### src/rtl/perf_pkg.sv
// Shared definitions for the pipeline performance monitor: FSM state
// encoding, event channel indices and the default counter width.
package perf_pkg;

  // Measurement window controller states
  typedef enum logic [1:0] {
    IDLE = 2'd0,
    RUN  = 2'd1,
    DONE = 2'd2
  } perf_state_e;

  // Event channel assignment as wired from the hazard unit and IF/ID stage
  localparam int EVT_STALL   = 0;
  localparam int EVT_FLUSH   = 1;
  localparam int EVT_BRANCH  = 2;
  localparam int EVT_LOADUSE = 3;

  localparam int PERF_CNT_W_DEFAULT = 32;

endpackage : perf_pkg

### src/rtl/perf_counter.sv
// Single performance counter with synchronous clear, increment strobe and a
// sticky overflow flag. Wraps at 2**CNT_W by default; with PERF_SATURATE_EN
// defined it saturates at all-ones and flags the first blocked increment.
// cnt_nxt_o exposes the value the counter takes at the coming edge so the
// read port can register post-update data without an extra cycle.
module perf_counter #(
  parameter int CNT_W = 32
) (
  input  logic             clk_i,
  input  logic             rst_n_i,
  input  logic             clr_i,
  input  logic             inc_i,
  output logic [CNT_W-1:0] cnt_o,
  output logic [CNT_W-1:0] cnt_nxt_o,
  output logic             ovf_o
);

  logic [CNT_W-1:0] cnt_q;
  logic [CNT_W-1:0] cnt_d;
  logic             ovf_q;
  logic             ovf_d;
  logic             at_max_s;

  assign at_max_s = (cnt_q == {CNT_W{1'b1}});

  // Next-state: clear wins, otherwise step on inc with wrap or saturation
  always_comb begin
    cnt_d = cnt_q;
    ovf_d = ovf_q;
    if (clr_i) begin
      cnt_d = {CNT_W{1'b0}};
      ovf_d = 1'b0;
    end else if (inc_i) begin
`ifdef PERF_SATURATE_EN
      if (at_max_s) begin
        cnt_d = cnt_q;
        ovf_d = 1'b1;
      end else begin
        cnt_d = cnt_q + CNT_W'(1);
        ovf_d = ovf_q;
      end
`else
      cnt_d = cnt_q + CNT_W'(1);
      if (at_max_s) begin
        ovf_d = 1'b1;
      end else begin
        ovf_d = ovf_q;
      end
`endif
    end else begin
      cnt_d = cnt_q;
      ovf_d = ovf_q;
    end
  end

  // Counter and sticky overflow registers
  always_ff @(posedge clk_i or negedge rst_n_i) begin
    if (!rst_n_i) begin
      cnt_q <= {CNT_W{1'b0}};
      ovf_q <= 1'b0;
    end else begin
      cnt_q <= cnt_d;
      ovf_q <= ovf_d;
    end
  end

  assign cnt_o     = cnt_q;
  assign cnt_nxt_o = cnt_d;
  assign ovf_o     = ovf_q;

endmodule : perf_counter

### src/rtl/pipe_perf_monitor.sv
// Pipeline performance monitor: counts RUN cycles and per-channel event
// strobes over a bounded window (limit 0 = unbounded). start_i pauses and
// resumes without clearing; clear_i zeroes everything and returns to IDLE.
// Optional build macro: PERF_SATURATE_EN (saturating instead of wrapping
// counters, handled inside perf_counter).
// Read select must satisfy 2**SEL_W > NUM_EVT so the cycle counter is
// addressable at index NUM_EVT.
module pipe_perf_monitor
  import perf_pkg::*;
#(
  parameter int NUM_EVT = 4,
  parameter int CNT_W   = PERF_CNT_W_DEFAULT,
  parameter int SEL_W   = 3
) (
  input  logic               clk_i,
  input  logic               rst_n_i,
  input  logic               start_i,
  input  logic               clear_i,
  input  logic [NUM_EVT-1:0] evt_i,
  input  logic [CNT_W-1:0]   limit_i,
  input  logic [SEL_W-1:0]   rd_sel_i,
  output logic [CNT_W-1:0]   rd_data_o,
  output logic               running_o,
  output logic               done_o,
  output logic [NUM_EVT:0]   ovf_o
);

  perf_state_e      state_q;
  perf_state_e      state_d;
  logic [CNT_W-1:0] limit_q;
  logic [CNT_W-1:0] limit_d;
  logic [CNT_W-1:0] rd_data_q;
  logic [CNT_W-1:0] rd_data_d;

  // Index NUM_EVT is the cycle counter, 0..NUM_EVT-1 are event channels
  logic [CNT_W-1:0] cnt_s     [NUM_EVT+1];
  logic [CNT_W-1:0] cnt_nxt_s [NUM_EVT+1];
  logic [NUM_EVT:0] ovf_s;
  logic [NUM_EVT:0] inc_s;
  logic             count_en_s;
  logic [CNT_W-1:0] cyc_plus1_s;
  logic             win_end_s;

  // Counting happens only in RUN and never in a clearing cycle
  assign count_en_s  = (state_q == RUN) && !clear_i;
  assign cyc_plus1_s = cnt_s[NUM_EVT] + CNT_W'(1);
  // The last cycle of a bounded window is the one that makes the cycle
  // counter equal the latched limit; its increments still apply
  assign win_end_s   = (limit_q != {CNT_W{1'b0}}) && (cyc_plus1_s == limit_q);

  // Increment strobes for every counter instance
  always_comb begin
    inc_s = {count_en_s, evt_i & {NUM_EVT{count_en_s}}};
  end

  for (genvar k = 0; k <= NUM_EVT; k++) begin : g_cnt
    perf_counter #(
      .CNT_W (CNT_W)
    ) u_cnt (
      .clk_i     (clk_i),
      .rst_n_i   (rst_n_i),
      .clr_i     (clear_i),
      .inc_i     (inc_s[k]),
      .cnt_o     (cnt_s[k]),
      .cnt_nxt_o (cnt_nxt_s[k]),
      .ovf_o     (ovf_s[k])
    );
  end

  // FSM next-state and limit latch; clear has priority in every state,
  // window end has priority over a pause request in RUN
  always_comb begin
    state_d = state_q;
    limit_d = limit_q;
    if (clear_i) begin
      state_d = IDLE;
      limit_d = {CNT_W{1'b0}};
    end else begin
      case (state_q)
        IDLE: begin
          if (start_i) begin
            state_d = RUN;
            limit_d = limit_i;
          end else begin
            state_d = IDLE;
          end
        end
        RUN: begin
          if (win_end_s) begin
            state_d = DONE;
          end else if (!start_i) begin
            state_d = IDLE;
          end else begin
            state_d = RUN;
          end
        end
        DONE: begin
          state_d = DONE;
        end
        default: begin
          state_d = IDLE;
          limit_d = {CNT_W{1'b0}};
        end
      endcase
    end
  end

  // Read mux over post-update counter values; out-of-range selects read 0
  always_comb begin
    rd_data_d = {CNT_W{1'b0}};
    for (int k = 0; k <= NUM_EVT; k++) begin
      rd_data_d = (rd_sel_i == SEL_W'(k)) ? cnt_nxt_s[k] : rd_data_d;
    end
  end

  // FSM state, latched window limit and registered read data
  always_ff @(posedge clk_i or negedge rst_n_i) begin
    if (!rst_n_i) begin
      state_q   <= IDLE;
      limit_q   <= {CNT_W{1'b0}};
      rd_data_q <= {CNT_W{1'b0}};
    end else begin
      state_q   <= state_d;
      limit_q   <= limit_d;
      rd_data_q <= rd_data_d;
    end
  end

  assign rd_data_o = rd_data_q;
  assign running_o = (state_q == RUN);
  assign done_o    = (state_q == DONE);
  assign ovf_o     = ovf_s;

endmodule : pipe_perf_monitor

### config.mk
export PLATFORM = asap7
export DESIGN_NAME = pipe_perf_monitor
export DESIGN_NICKNAME = d
export VERILOG_FILES = /design/src/rtl/perf_pkg.sv /design/src/rtl/perf_counter.sv /design/src/rtl/pipe_perf_monitor.sv
export SDC_FILE = /design/constraint.sdc
export NUM_CORES = 1
export LEC_CHECK = 0
export ABC_AREA = 1
export BUFFER_PORTS_ARGS = -buffer_cell BUFx4_ASAP7_75t_R
export CAP_MARGIN = 10
export CORE_UTILIZATION = 60
export CORNER = TC
export CTS_CLUSTER_DIAMETER = 40
export DETAILED_ROUTE_END_ITERATION = 7
export PLACE_DENSITY = 0.9
export SETUP_SLACK_MARGIN = 50.0
export SLEW_MARGIN = 20
export SYNTH_ARGS = -nofsm -noshare
export SYNTH_HDL_FRONTEND = slang
export SYNTH_SLANG_ARGS = --single-unit
### constraint.sdc
# times in ps, capacitances in fF
create_clock -name clk_i -period 1100 [get_ports clk_i]
set_input_delay 110 -clock clk_i [delete_from_list [all_inputs] [get_ports clk_i]]
set_output_delay 110 -clock clk_i [all_outputs]
set_load 1 [all_outputs]
# Word level (Yosys, flattened, before mapping)
# Index checks and enable logic that the tools add are counted.
[word_totals]
reg_bits = 231
latch_bits = 0
ram_bits = 0
romBits = 0
word_cells = 93
n_memories = 0
[op_classes]
n_addsub = 5
mul = 0
div = 0
order_cmp = 0
n_eq_ne = 14
shift = 0
mux = 37
bitwise = 1
n_reduce_logical = 23
[op_table]
columns = ["cell", "count"]
rows = [
  ["$mux 32", 17],
  ["$add 32x1->32 const B", 5],
  ["$eq 32x32->1 const B", 5],
  ["$pmux 32 s2", 1],
  ["$eq 32x32->1", 1],
  ["$reduce_bool 32->1", 1],
  ["$reduce_bool 2->1", 10],
  ["$mux 1", 16],
  ["$reduce_and 2->1", 6],
  ["$eq 3x2->1 const B", 2],
  ["$pmux 2 s3", 1],
  ["$and 4x4->4", 1],
  ["$mux 2", 2],
  ["$eq 3x1->1 const B", 1],
  ["$eq 3x3->1 const B", 1],
  ["$logic_not 3->1", 1],
  ["$ne 3x3->1 const B", 1],
  ["$eq 2x1->1 const B", 1],
  ["$eq 2x2->1 const B", 1],
  ["$logic_and 1x1->1", 2],
  ["$logic_not 2->1", 1],
  ["$ne 2x1->1 const B", 1],
  ["$reduce_or 2->1", 1],
  ["$logic_not 1->1", 1],
]

# Longest topological paths before layout
# Gate-level depths: netlist of the first run.
[logic_depth]
ltp_word = 10
ltp_mapped = 16

# By module
# From an unflattened synthesis of the first run, not the netlist that was laid out.
[hier_totals]
cells_unflattened = 2071
area_unflattened_um2 = 259.655
[modules_own_cells]
columns = ["module", "n_inst", "cells_per_inst", "area_each_um2"]
rows = [
  ["perf_counter", 5, 274, 34.584],
  ["pipe_perf_monitor", 1, 701, 86.736],
]

# Worst setup path after synthesis of the first run
# Ideal clock, no wire load.
[synth_path]
kind = "input port to flip-flop"
startpoint = "input port clear_i"
endpoint = "register rd_data_q[26], in the netlist rd_data_o[26]"
setup_time_ps = 27.3
arrival_ps = 378.4
required_ps = 1072.7
setup_slack_ps = 694.3
cell_stages = 14
path_cell_list = "BUFx4f INVx4 AND3x4 NAND2x2 NOR2x2 NAND2x2 NOR2x2 NAND2x2 NOR2x1 NAND2x1 NOR2x1 AOI21x1 NAND3x1 NAND3x1"
[synth_between]
elab_chain_len = 10
elab_cells_between_ends = 18
cone_classes = "mux (15); bitwise (1); reduce/logical (2)"
[synth_rtl]
columns = ["element", "line", "text"]
rows = [
  ["from (decl)", "pipe_perf_monitor.sv:18", "input logic clear_i,"],
  ["$logic_not 1->1", "pipe_perf_monitor.sv:45", "assign count_en_s = (state_q == RUN) && !clear_i;"],
  ["$logic_and 1x1->1", "pipe_perf_monitor.sv:45", ""],
  ["$and 4x4->4", "pipe_perf_monitor.sv:53", "inc_s = {count_en_s, evt_i & {NUM_EVT{count_en_s}}};"],
  ["$mux 32", "perf_counter.sv:33", "end else if (inc_i) begin"],
  ["$mux 32", "perf_counter.sv:30", "if (clr_i) begin"],
  ["$mux 32 (4 in a row)", "pipe_perf_monitor.sv:112", "rd_data_d = (rd_sel_i == SEL_W'(k)) ? cnt_nxt_s[k] : rd_data_d;"],
  ["$mux 32 *", "pipe_perf_monitor.sv:112", ""],
  ["net rd_data_d[26]", "pipe_perf_monitor.sv:33", "logic [CNT_W-1:0] rd_data_d;"],
  ["to (signal assigned)", "pipe_perf_monitor.sv:121", "rd_data_q <= {CNT_W{1'b0}};"],
  ["to (signal assigned)", "pipe_perf_monitor.sv:125", "rd_data_q <= rd_data_d;"],
  ["to (decl)", "pipe_perf_monitor.sv:32", "logic [CNT_W-1:0] rd_data_q;"],
]
# Mark *: on every way through the listed nets, which the timed path passes. The rest lies on a longest branch.
# A chain may end at the register's enable or synchronous reset.

# Worst setup path after layout of the first run
[layout_path]
startpoint = "register state_q[0]"
endpoint = "register rd_data_q[26], in the netlist rd_data_o[26]"
[layout_between]
elab_chain_len = 10
elab_cells_between_ends = 18
cone_classes = "eq/ne (1); mux (15); bitwise (1); reduce/logical (1)"
[layout_rtl]
columns = ["element", "line", "text"]
rows = [
  ["from (decl)", "pipe_perf_monitor.sv:28", "perf_state_e state_q;"],
  ["from (signal assigned)", "pipe_perf_monitor.sv:123", "state_q <= state_d;"],
  ["$eq 2x1->1 *", "pipe_perf_monitor.sv:45", ""],
  ["$logic_and 1x1->1 *", "pipe_perf_monitor.sv:45", ""],
  ["$and 4x4->4", "pipe_perf_monitor.sv:53", ""],
  ["$mux 32", "perf_counter.sv:33", ""],
  ["$mux 32", "perf_counter.sv:30", ""],
  ["$mux 32 (4 in a row)", "pipe_perf_monitor.sv:112", ""],
  ["$mux 32 *", "pipe_perf_monitor.sv:112", ""],
  ["net rd_data_d[26]", "pipe_perf_monitor.sv:33", ""],
]
# Marked as above.

==> flow_metrics.env, run 1 <==
export IMPL_sw_frac_of_total_pct=31.65
export IMPL_cts_root_buffer="BUFx4"
export IMPL_ys_seq_elements=231
export IMPL_gp_congestion=0.6279
export IMPL_seqPwrFrac_pct=34.7
export IMPL_cts_repair_resized=0
export IMPL_numCtsBuffers=28
export IMPL_grt_ovfl_total=0
export IMPL_syn_avg_cell_area_um2=0.1268
export IMPL_slew_violations=0
export IMPL_setup_tns_ps=0
export IMPL_wl_m3_mm=2.649
export IMPL_die_area_um2=476.5
export IMPL_finalSetupViolCount=0
export IMPL_power_density_nw_per_um2=1665
export IMPL_wl_mm=5.045
export IMPL_internal_power_mw=0.2972
export IMPL_synth_cell_types=41
export IMPL_worstPathArrival_ps=645
export IMPL_stdcell_area_um2=261.3
export IMPL_ir_worst_vdd_uv=902.7
export IMPL_grt_max_degree=114
export IMPL_startpoint="state_q[0]"
export IMPL_critPathRequiredTime_ps=1181
export IMPL_first_iter_violations=312
export IMPL_synth_area_um2=235.9
export IMPL_htreeDepth=1
export IMPL_clk_latency_ps=107
export IMPL_yosysSeqAreaShare_pct=37.12
export IMPL_drcViolationCount=0
export IMPL_layout_drive_gt1_share_pct=17.61
export IMPL_ios=82
export IMPL_via_count=16970
export IMPL_ys_warn_count=1
export IMPL_grtUsageTotal_pct=12.64
export IMPL_n_fill_cell=1849
export IMPL_regArea_um2=87.57
export IMPL_reg2reg_to="rd_data_o[26]"
export IMPL_relSlewSlack_pct=28.94
export IMPL_critPathCaptureType="flop"
export IMPL_r2r_cells=13
export IMPL_rr_startpoint="state_q[0]"
export IMPL_async_flop_share_pct=100.0
export IMPL_crit_type="flop to flop"
export IMPL_ys_flop_type="DFFASRHQNx1"
export IMPL_max_freq_mhz=1774
export IMPL_wirelength_m2_mm=1.505
export IMPL_cp_max_fo=34
export IMPL_grt_pass1_vias=15640
export IMPL_multi_input_area_um2=128.7
export IMPL_hp_class="primary input to async pin"
export IMPL_startpoint_type="flop"
export IMPL_period_needed_ps=563.6
export IMPL_numPortBuffers=81
export IMPL_outcome="finished clean"
export IMPL_antenna_diode_count=0
export IMPL_viasPerCell=7.406
export IMPL_cts_tree="built"
export IMPL_netlist_instances=1860
export IMPL_die_y_um=21.83
export IMPL_final_hold_viol_count=0
export IMPL_route_m4_wl_um=751
export IMPL_grt_pass1_wl_mm=7.856
export IMPL_whs_ps=20.18
export IMPL_ant_nets=0
export IMPL_max_cap_violations=0
export IMPL_grt_setup_unrepaired="false"
export IMPL_r2r_setup_slack_ps=536
export IMPL_placed_area_um2=252.8
export IMPL_path_clk_slew_ps=17
export IMPL_tightest_slew_ps=227.4
export IMPL_combPwrFrac_pct=14.3
export IMPL_clockBufferDepth=3
export IMPL_initial_core_util_pct=60.56
export IMPL_power_frac_clock_pct=51.0
export IMPL_nets=2169
export IMPL_clock_sinks=231
export IMPL_final_setup_skew_ps=10.92
export IMPL_die_x_um=21.83
export IMPL_dp_hpwl_mm=3.902
export IMPL_area_growth_syn_to_layout_pct=10.77
export IMPL_switchingPower_mw=0.1377
export IMPL_cts_setup_buffers=0
export IMPL_rows=73
export IMPL_dr_pass1_iters=4
export IMPL_wire_per_inst_um=2.201
export IMPL_coreArea_um2=389.5
export IMPL_leakagePower_nw=186.6
export IMPL_period_share_pct=51.23
worst max path at each step:
| stage | to | slack, ps | cells past startpoint |
|---|---|---|---|
| 2_1_floorplan | rd_data_o[26] | 694 | 14 |
| 3_3_place_gp | rd_data_o[26] | 491 | 14 |
| 3_5_place_dp | rd_data_o[26] | 484 | 14 |
| 4_1_cts | rd_data_o[26] | 544 | 13 |
| 5_1_grt | rd_data_o[26] | 513 | 13 |
| 6_report | rd_data_o[26] | 536 | 13 |
power by group through the flow:
stage	Sequential (mW)	Clock (mW)	Combinational [mW]
after floorplan	0.153	0	0.0496
after global placement	0.154	0	0.0602
after detailed placement	0.155	0	0.0611
after CTS	0.151	0.222	0.0612
after global routing	0.151	0.230	0.0655
final	0.151	0.222	0.0623
metrics by stage:
step	std cells	util [%]	power, mW	setup slack, ps
after floorplan	2090	-	0.2023	694.3
after global placement	2240	64.89	0.2147	490.8
after detailed placement	2240	64.89	0.2156	484.2
after CTS	2290	66.95	0.4345	544.5
after global routing	2292	67.08	0.4472	513.1
final	2292	67.08	0.4352	536.4
worst max-delay path: stages, from the launching register on:
cell and delay (ps):
DFFASRHQNx1 151, INVx2 55, AND3x4 72, NAND2x2 38, NOR2x2 24, NAND2x2 23
NOR2x2 22, NAND2x2 19, NOR2x1 20, NAND2x1 31, NOR2x1 18, AOI21x1 20
NAND3x1 18, NAND3x1 19
synthesized netlist by cell type, drive strengths merged (41+ instances only):
library cell	instances	area (um2)
OA21	44	4.491
AND3	123	10.88
AOI21	89	10.38
BUF	87	6.619
AND2	92	8.106
XOR2	41	6.590
NOR2	238	21.40
NAND2	227	20.73
INV	294	12.95
AO21	82	7.173
OAI21	75	8.748
DFFASRHQN	231	87.57
cells by family after synthesis:
group | Yosys count | synth area share [%]
other | 1 | 0.01854
and+or+nand+nor | 842 | 34.43
AOI/OAI and AO/OA | 360 | 17.08
buffers and inverters | 381 | 8.294
xor gates and xnor gates | 45 | 3.066
DFF | 231 | 37.12
cells in the final DEF (no fill, tap or decap), types with 37 or more instances in the layout:
cell type / instances
AND2x2: 91
AND3x1: 122
AND5x1: 39
AO21x1: 82
AOI21x1: 89
BUFx4: 83
DFFASRHQNx1: 231
INVx1: 290
NAND2x1: 212
NAND3x1: 37
NOR2x1: 228
OA21x2: 44
OAI21x1: 75
TIEHIx1: 231
XOR2x2: 40
final cells by class:
type                    instances  share of cell area [%]
well taps                     146                   1.629
repair buffers                 93                   3.711
clock inverters                 3                  0.1897
inverters                     294                   4.955
tie cells                     231                   3.867
flip-flops and latches        231                   33.51
clock buffers                  47                   2.874
multi-input cells            1247                   49.26
timing repair:
action / CTS / global route
setup endpoints to repair: 0 / 0
hold buffers: 0 / 1
endpoints found under the hold margin: 0 / 8
sequential cells by signal, indices dropped and copies added, names as in the netlist:
signal             cells
state_q                2
g_cnt.u_cnt.ovf_o      5
rd_data_o             32
limit_q               32
g_cnt.u_cnt.cnt_o    160
routing by layer:
metal | part of all wire, % | track usage, % | vias to the layer above
M1 | - | - | 6346
M2 | 30 | 28.63 | 9165
M3 | 53 | 27.93 | 1324
M4 | 15 | 2.552 | 133
M5 | 2.7 | 2.223 | 6
M6 | 0.020 | 0 | 0
M7 | 0 | 0 | -
Power figures use the tool's default switching activity.
==> run 2, diff against run 1 <==
==> constraint.sdc (replaced) <==
# times in ps, capacitances in fF
create_clock -name clk_i -period 523 [get_ports clk_i]
set_input_delay 52.3 -clock clk_i [delete_from_list [all_inputs] [get_ports clk_i]]
set_output_delay 52.3 -clock clk_i [all_outputs]
set_load 1 [all_outputs]
==> flow_metrics.env, run 2 (synthesis gave the netlist of run 1 again) <==
export IMPL_tightest_slew_ps=233.0
export IMPL_initial_core_util_pct=60.56
export IMPL_period_share_pct=85.93
export IMPL_critPathRequiredTime_ps=605
export IMPL_crit_type="flop to flop"
export IMPL_slew_violations=0
export IMPL_dp_cells=2246
export IMPL_grt_max_degree=94
export IMPL_die_area_um2=476.5
export IMPL_gp_congestion=0.6281
export IMPL_fin_util_pct=67.67
export IMPL_clk_latency_ps=108
export IMPL_wirelength_m2_mm=1.514
export IMPL_rows=73
export IMPL_layout_drive_gt1_share_pct=19.08
export IMPL_setup_tns_ps=0
export IMPL_layout_cells_non_filler=2331
export IMPL_wl_m3_mm=2.797
export IMPL_final_common_cell="INVx1"
export IMPL_die_x_um=21.83
export IMPL_r2r_cells=13
export IMPL_finalSetupViolCount=0
export IMPL_largest_reg_flops=160
export IMPL_max_stage_delay_ps=96
export IMPL_placed_area_um2=253.5
export IMPL_final_setup_skew_ps=10.50
export IMPL_grt_pass1_vias=16090
export IMPL_drcViolationCount=0
export IMPL_grt_pass1_wl_mm=8.137
export IMPL_first_iter_violations=365
export IMPL_numCtsBuffers=29
export IMPL_outcome="finished clean"
export IMPL_relSlewSlack_pct=27.20
export IMPL_leakagePower_nw=188.9
export IMPL_viasPerCell=7.489
export IMPL_grtUsageTotal_pct=13.09
export IMPL_route_m4_wl_um=760
export IMPL_period_needed_ps=449.4
export IMPL_r2r_setup_slack_ps=74
export IMPL_dr_pass1_iters=6
export IMPL_nets=2214
export IMPL_wire_per_inst_um=2.239
export IMPL_numPortBuffers=81
export IMPL_layout_common_cells="290 x INVx1, 231 x DFFASRHQNx1, 231 x TIEHIx1, 228 x NOR2x1, 212 x NAND2x1"
export IMPL_die_y_um=21.83
export IMPL_clock_sinks=231
export IMPL_via_count=17460
export IMPL_cts_hold_buffers=40
export IMPL_max_freq_mhz=2225
export IMPL_clockBufferDepth=3
export IMPL_ir_worst_vdd_uv=2015
export IMPL_dp_hpwl_mm=4.033
export IMPL_crit_chain="NOR2x2 > NAND2x2 > NOR2x2 > NAND2x2 > NOR2x2 > NAND2x2 > XNOR2x2 > XOR2x1 > INVx2 > NAND3x1 > NOR2x1 > NAND2x1 > OAI21x1"
export IMPL_ant_nets=0
export IMPL_final_hold_viol_count=0
export IMPL_worstPathArrival_ps=531
export IMPL_crit_path_top_delay_cell="DFFASRHQNx1"
export IMPL_area_growth_syn_to_layout_pct=11.74
export IMPL_stdcell_area_um2=263.6
export IMPL_max_cap_violations=0
export IMPL_hp_class="primary input to async pin"
export IMPL_ios=82
export IMPL_rr_startpoint="g_cnt[4].u_cnt.cnt_o[0]"
export IMPL_grt_setup_unrepaired="false"
export IMPL_path_clk_slew_ps=15
export IMPL_cts_root_buffer="BUFx4"
export IMPL_startpoint_type="flop"
export IMPL_antenna_diode_count=0
export IMPL_cts_setup_buffers=0
export IMPL_total_power_mw=0.8910
export IMPL_grt_ovfl_total=0
export IMPL_power_density_nw_per_um2=3380
export IMPL_coreArea_um2=389.5
export IMPL_cp_max_fo=8
export IMPL_reg2reg_to="state_q[1]"
export IMPL_topRoutingLayerUsed="M5"
export IMPL_critPathCaptureType="flop"
export IMPL_cts_tree="built"
export IMPL_htreeDepth=1
export IMPL_wl_mm=5.218
run 2: cell count changes in the layout (fill, tap and decap cells not counted), sizes merged:
cell     before  now
CKINVDC       1    0
BUF         140  180
run 2: report_power, final:
| part | internal [mW] | total (mW) | switching, mW |
|---|---|---|---|
| Combinational | 0.0504 | 0.139 | 0.0882 |
| Clock | 0.249 | 0.435 | 0.186 |
| Sequential | 0.305 | 0.317 | 0.0120 |
| Total | 0.605 | 0.891 | 0.286 |
run 2: per-layer routing:
metal | global-route usage (%) | up-vias
M1 | - | 6430
M2 | 28.36 | 9451
M3 | 29.78 | 1426
M4 | 2.770 | 150
M5 | 2.400 | 0
M6 | 0 | 0
M7 | 0 | -
run 2: area by class of cell:
| cell class | instances | area [um2] |
|---|---|---|
| Fill cell | 1828 | 125.9 |
| Tie cell | 231 | 10.10 |
| Sequential cell | 231 | 87.57 |
| Clock buffer | 43 | 6.853 |
| Multi-Input combinational cell | 1247 | 128.7 |
| Clock inverter | 2 | 0.1895 |
| Timing Repair Buffer | 137 | 12.96 |
| Inverter | 294 | 12.95 |
| Tap cell | 146 | 4.257 |
run 2: worst max-delay path: cells and delay by family, from the launching register on:
family,cells,cell delay (ps)
xor gates and xnor gates,2,71
DFF,1,96
AOI/OAI and AO/OA,1,13
buffers and inverters,1,13
and+or+nand+nor,9,226
run 2: how the worst max path moves through the flow:
stage	startpoint	end	slack (ps)
finish	g_cnt[4].u_cnt.cnt_o[0]	state_q[1]	74
detailed placement	g_cnt[4].u_cnt.cnt_o[0]	state_q[1]	78
floorplan	g_cnt[4].u_cnt.cnt_o[2]	state_q[1]	140
CTS	g_cnt[4].u_cnt.cnt_o[0]	state_q[1]	74
global placement	g_cnt[4].u_cnt.cnt_o[0]	state_q[0]	82
global route	g_cnt[4].u_cnt.cnt_o[0]	state_q[1]	58
run 2: through the flow:
step / hold slack [ps] / worst slack, ps
after floorplan: 31.14 / 140.2
after global placement: 63.60 / 82.20
after detailed placement: 63.43 / 78.36
after CTS: 4.100 / 73.75
after global routing: 1.212 / 57.52
final: 6.073 / 73.57
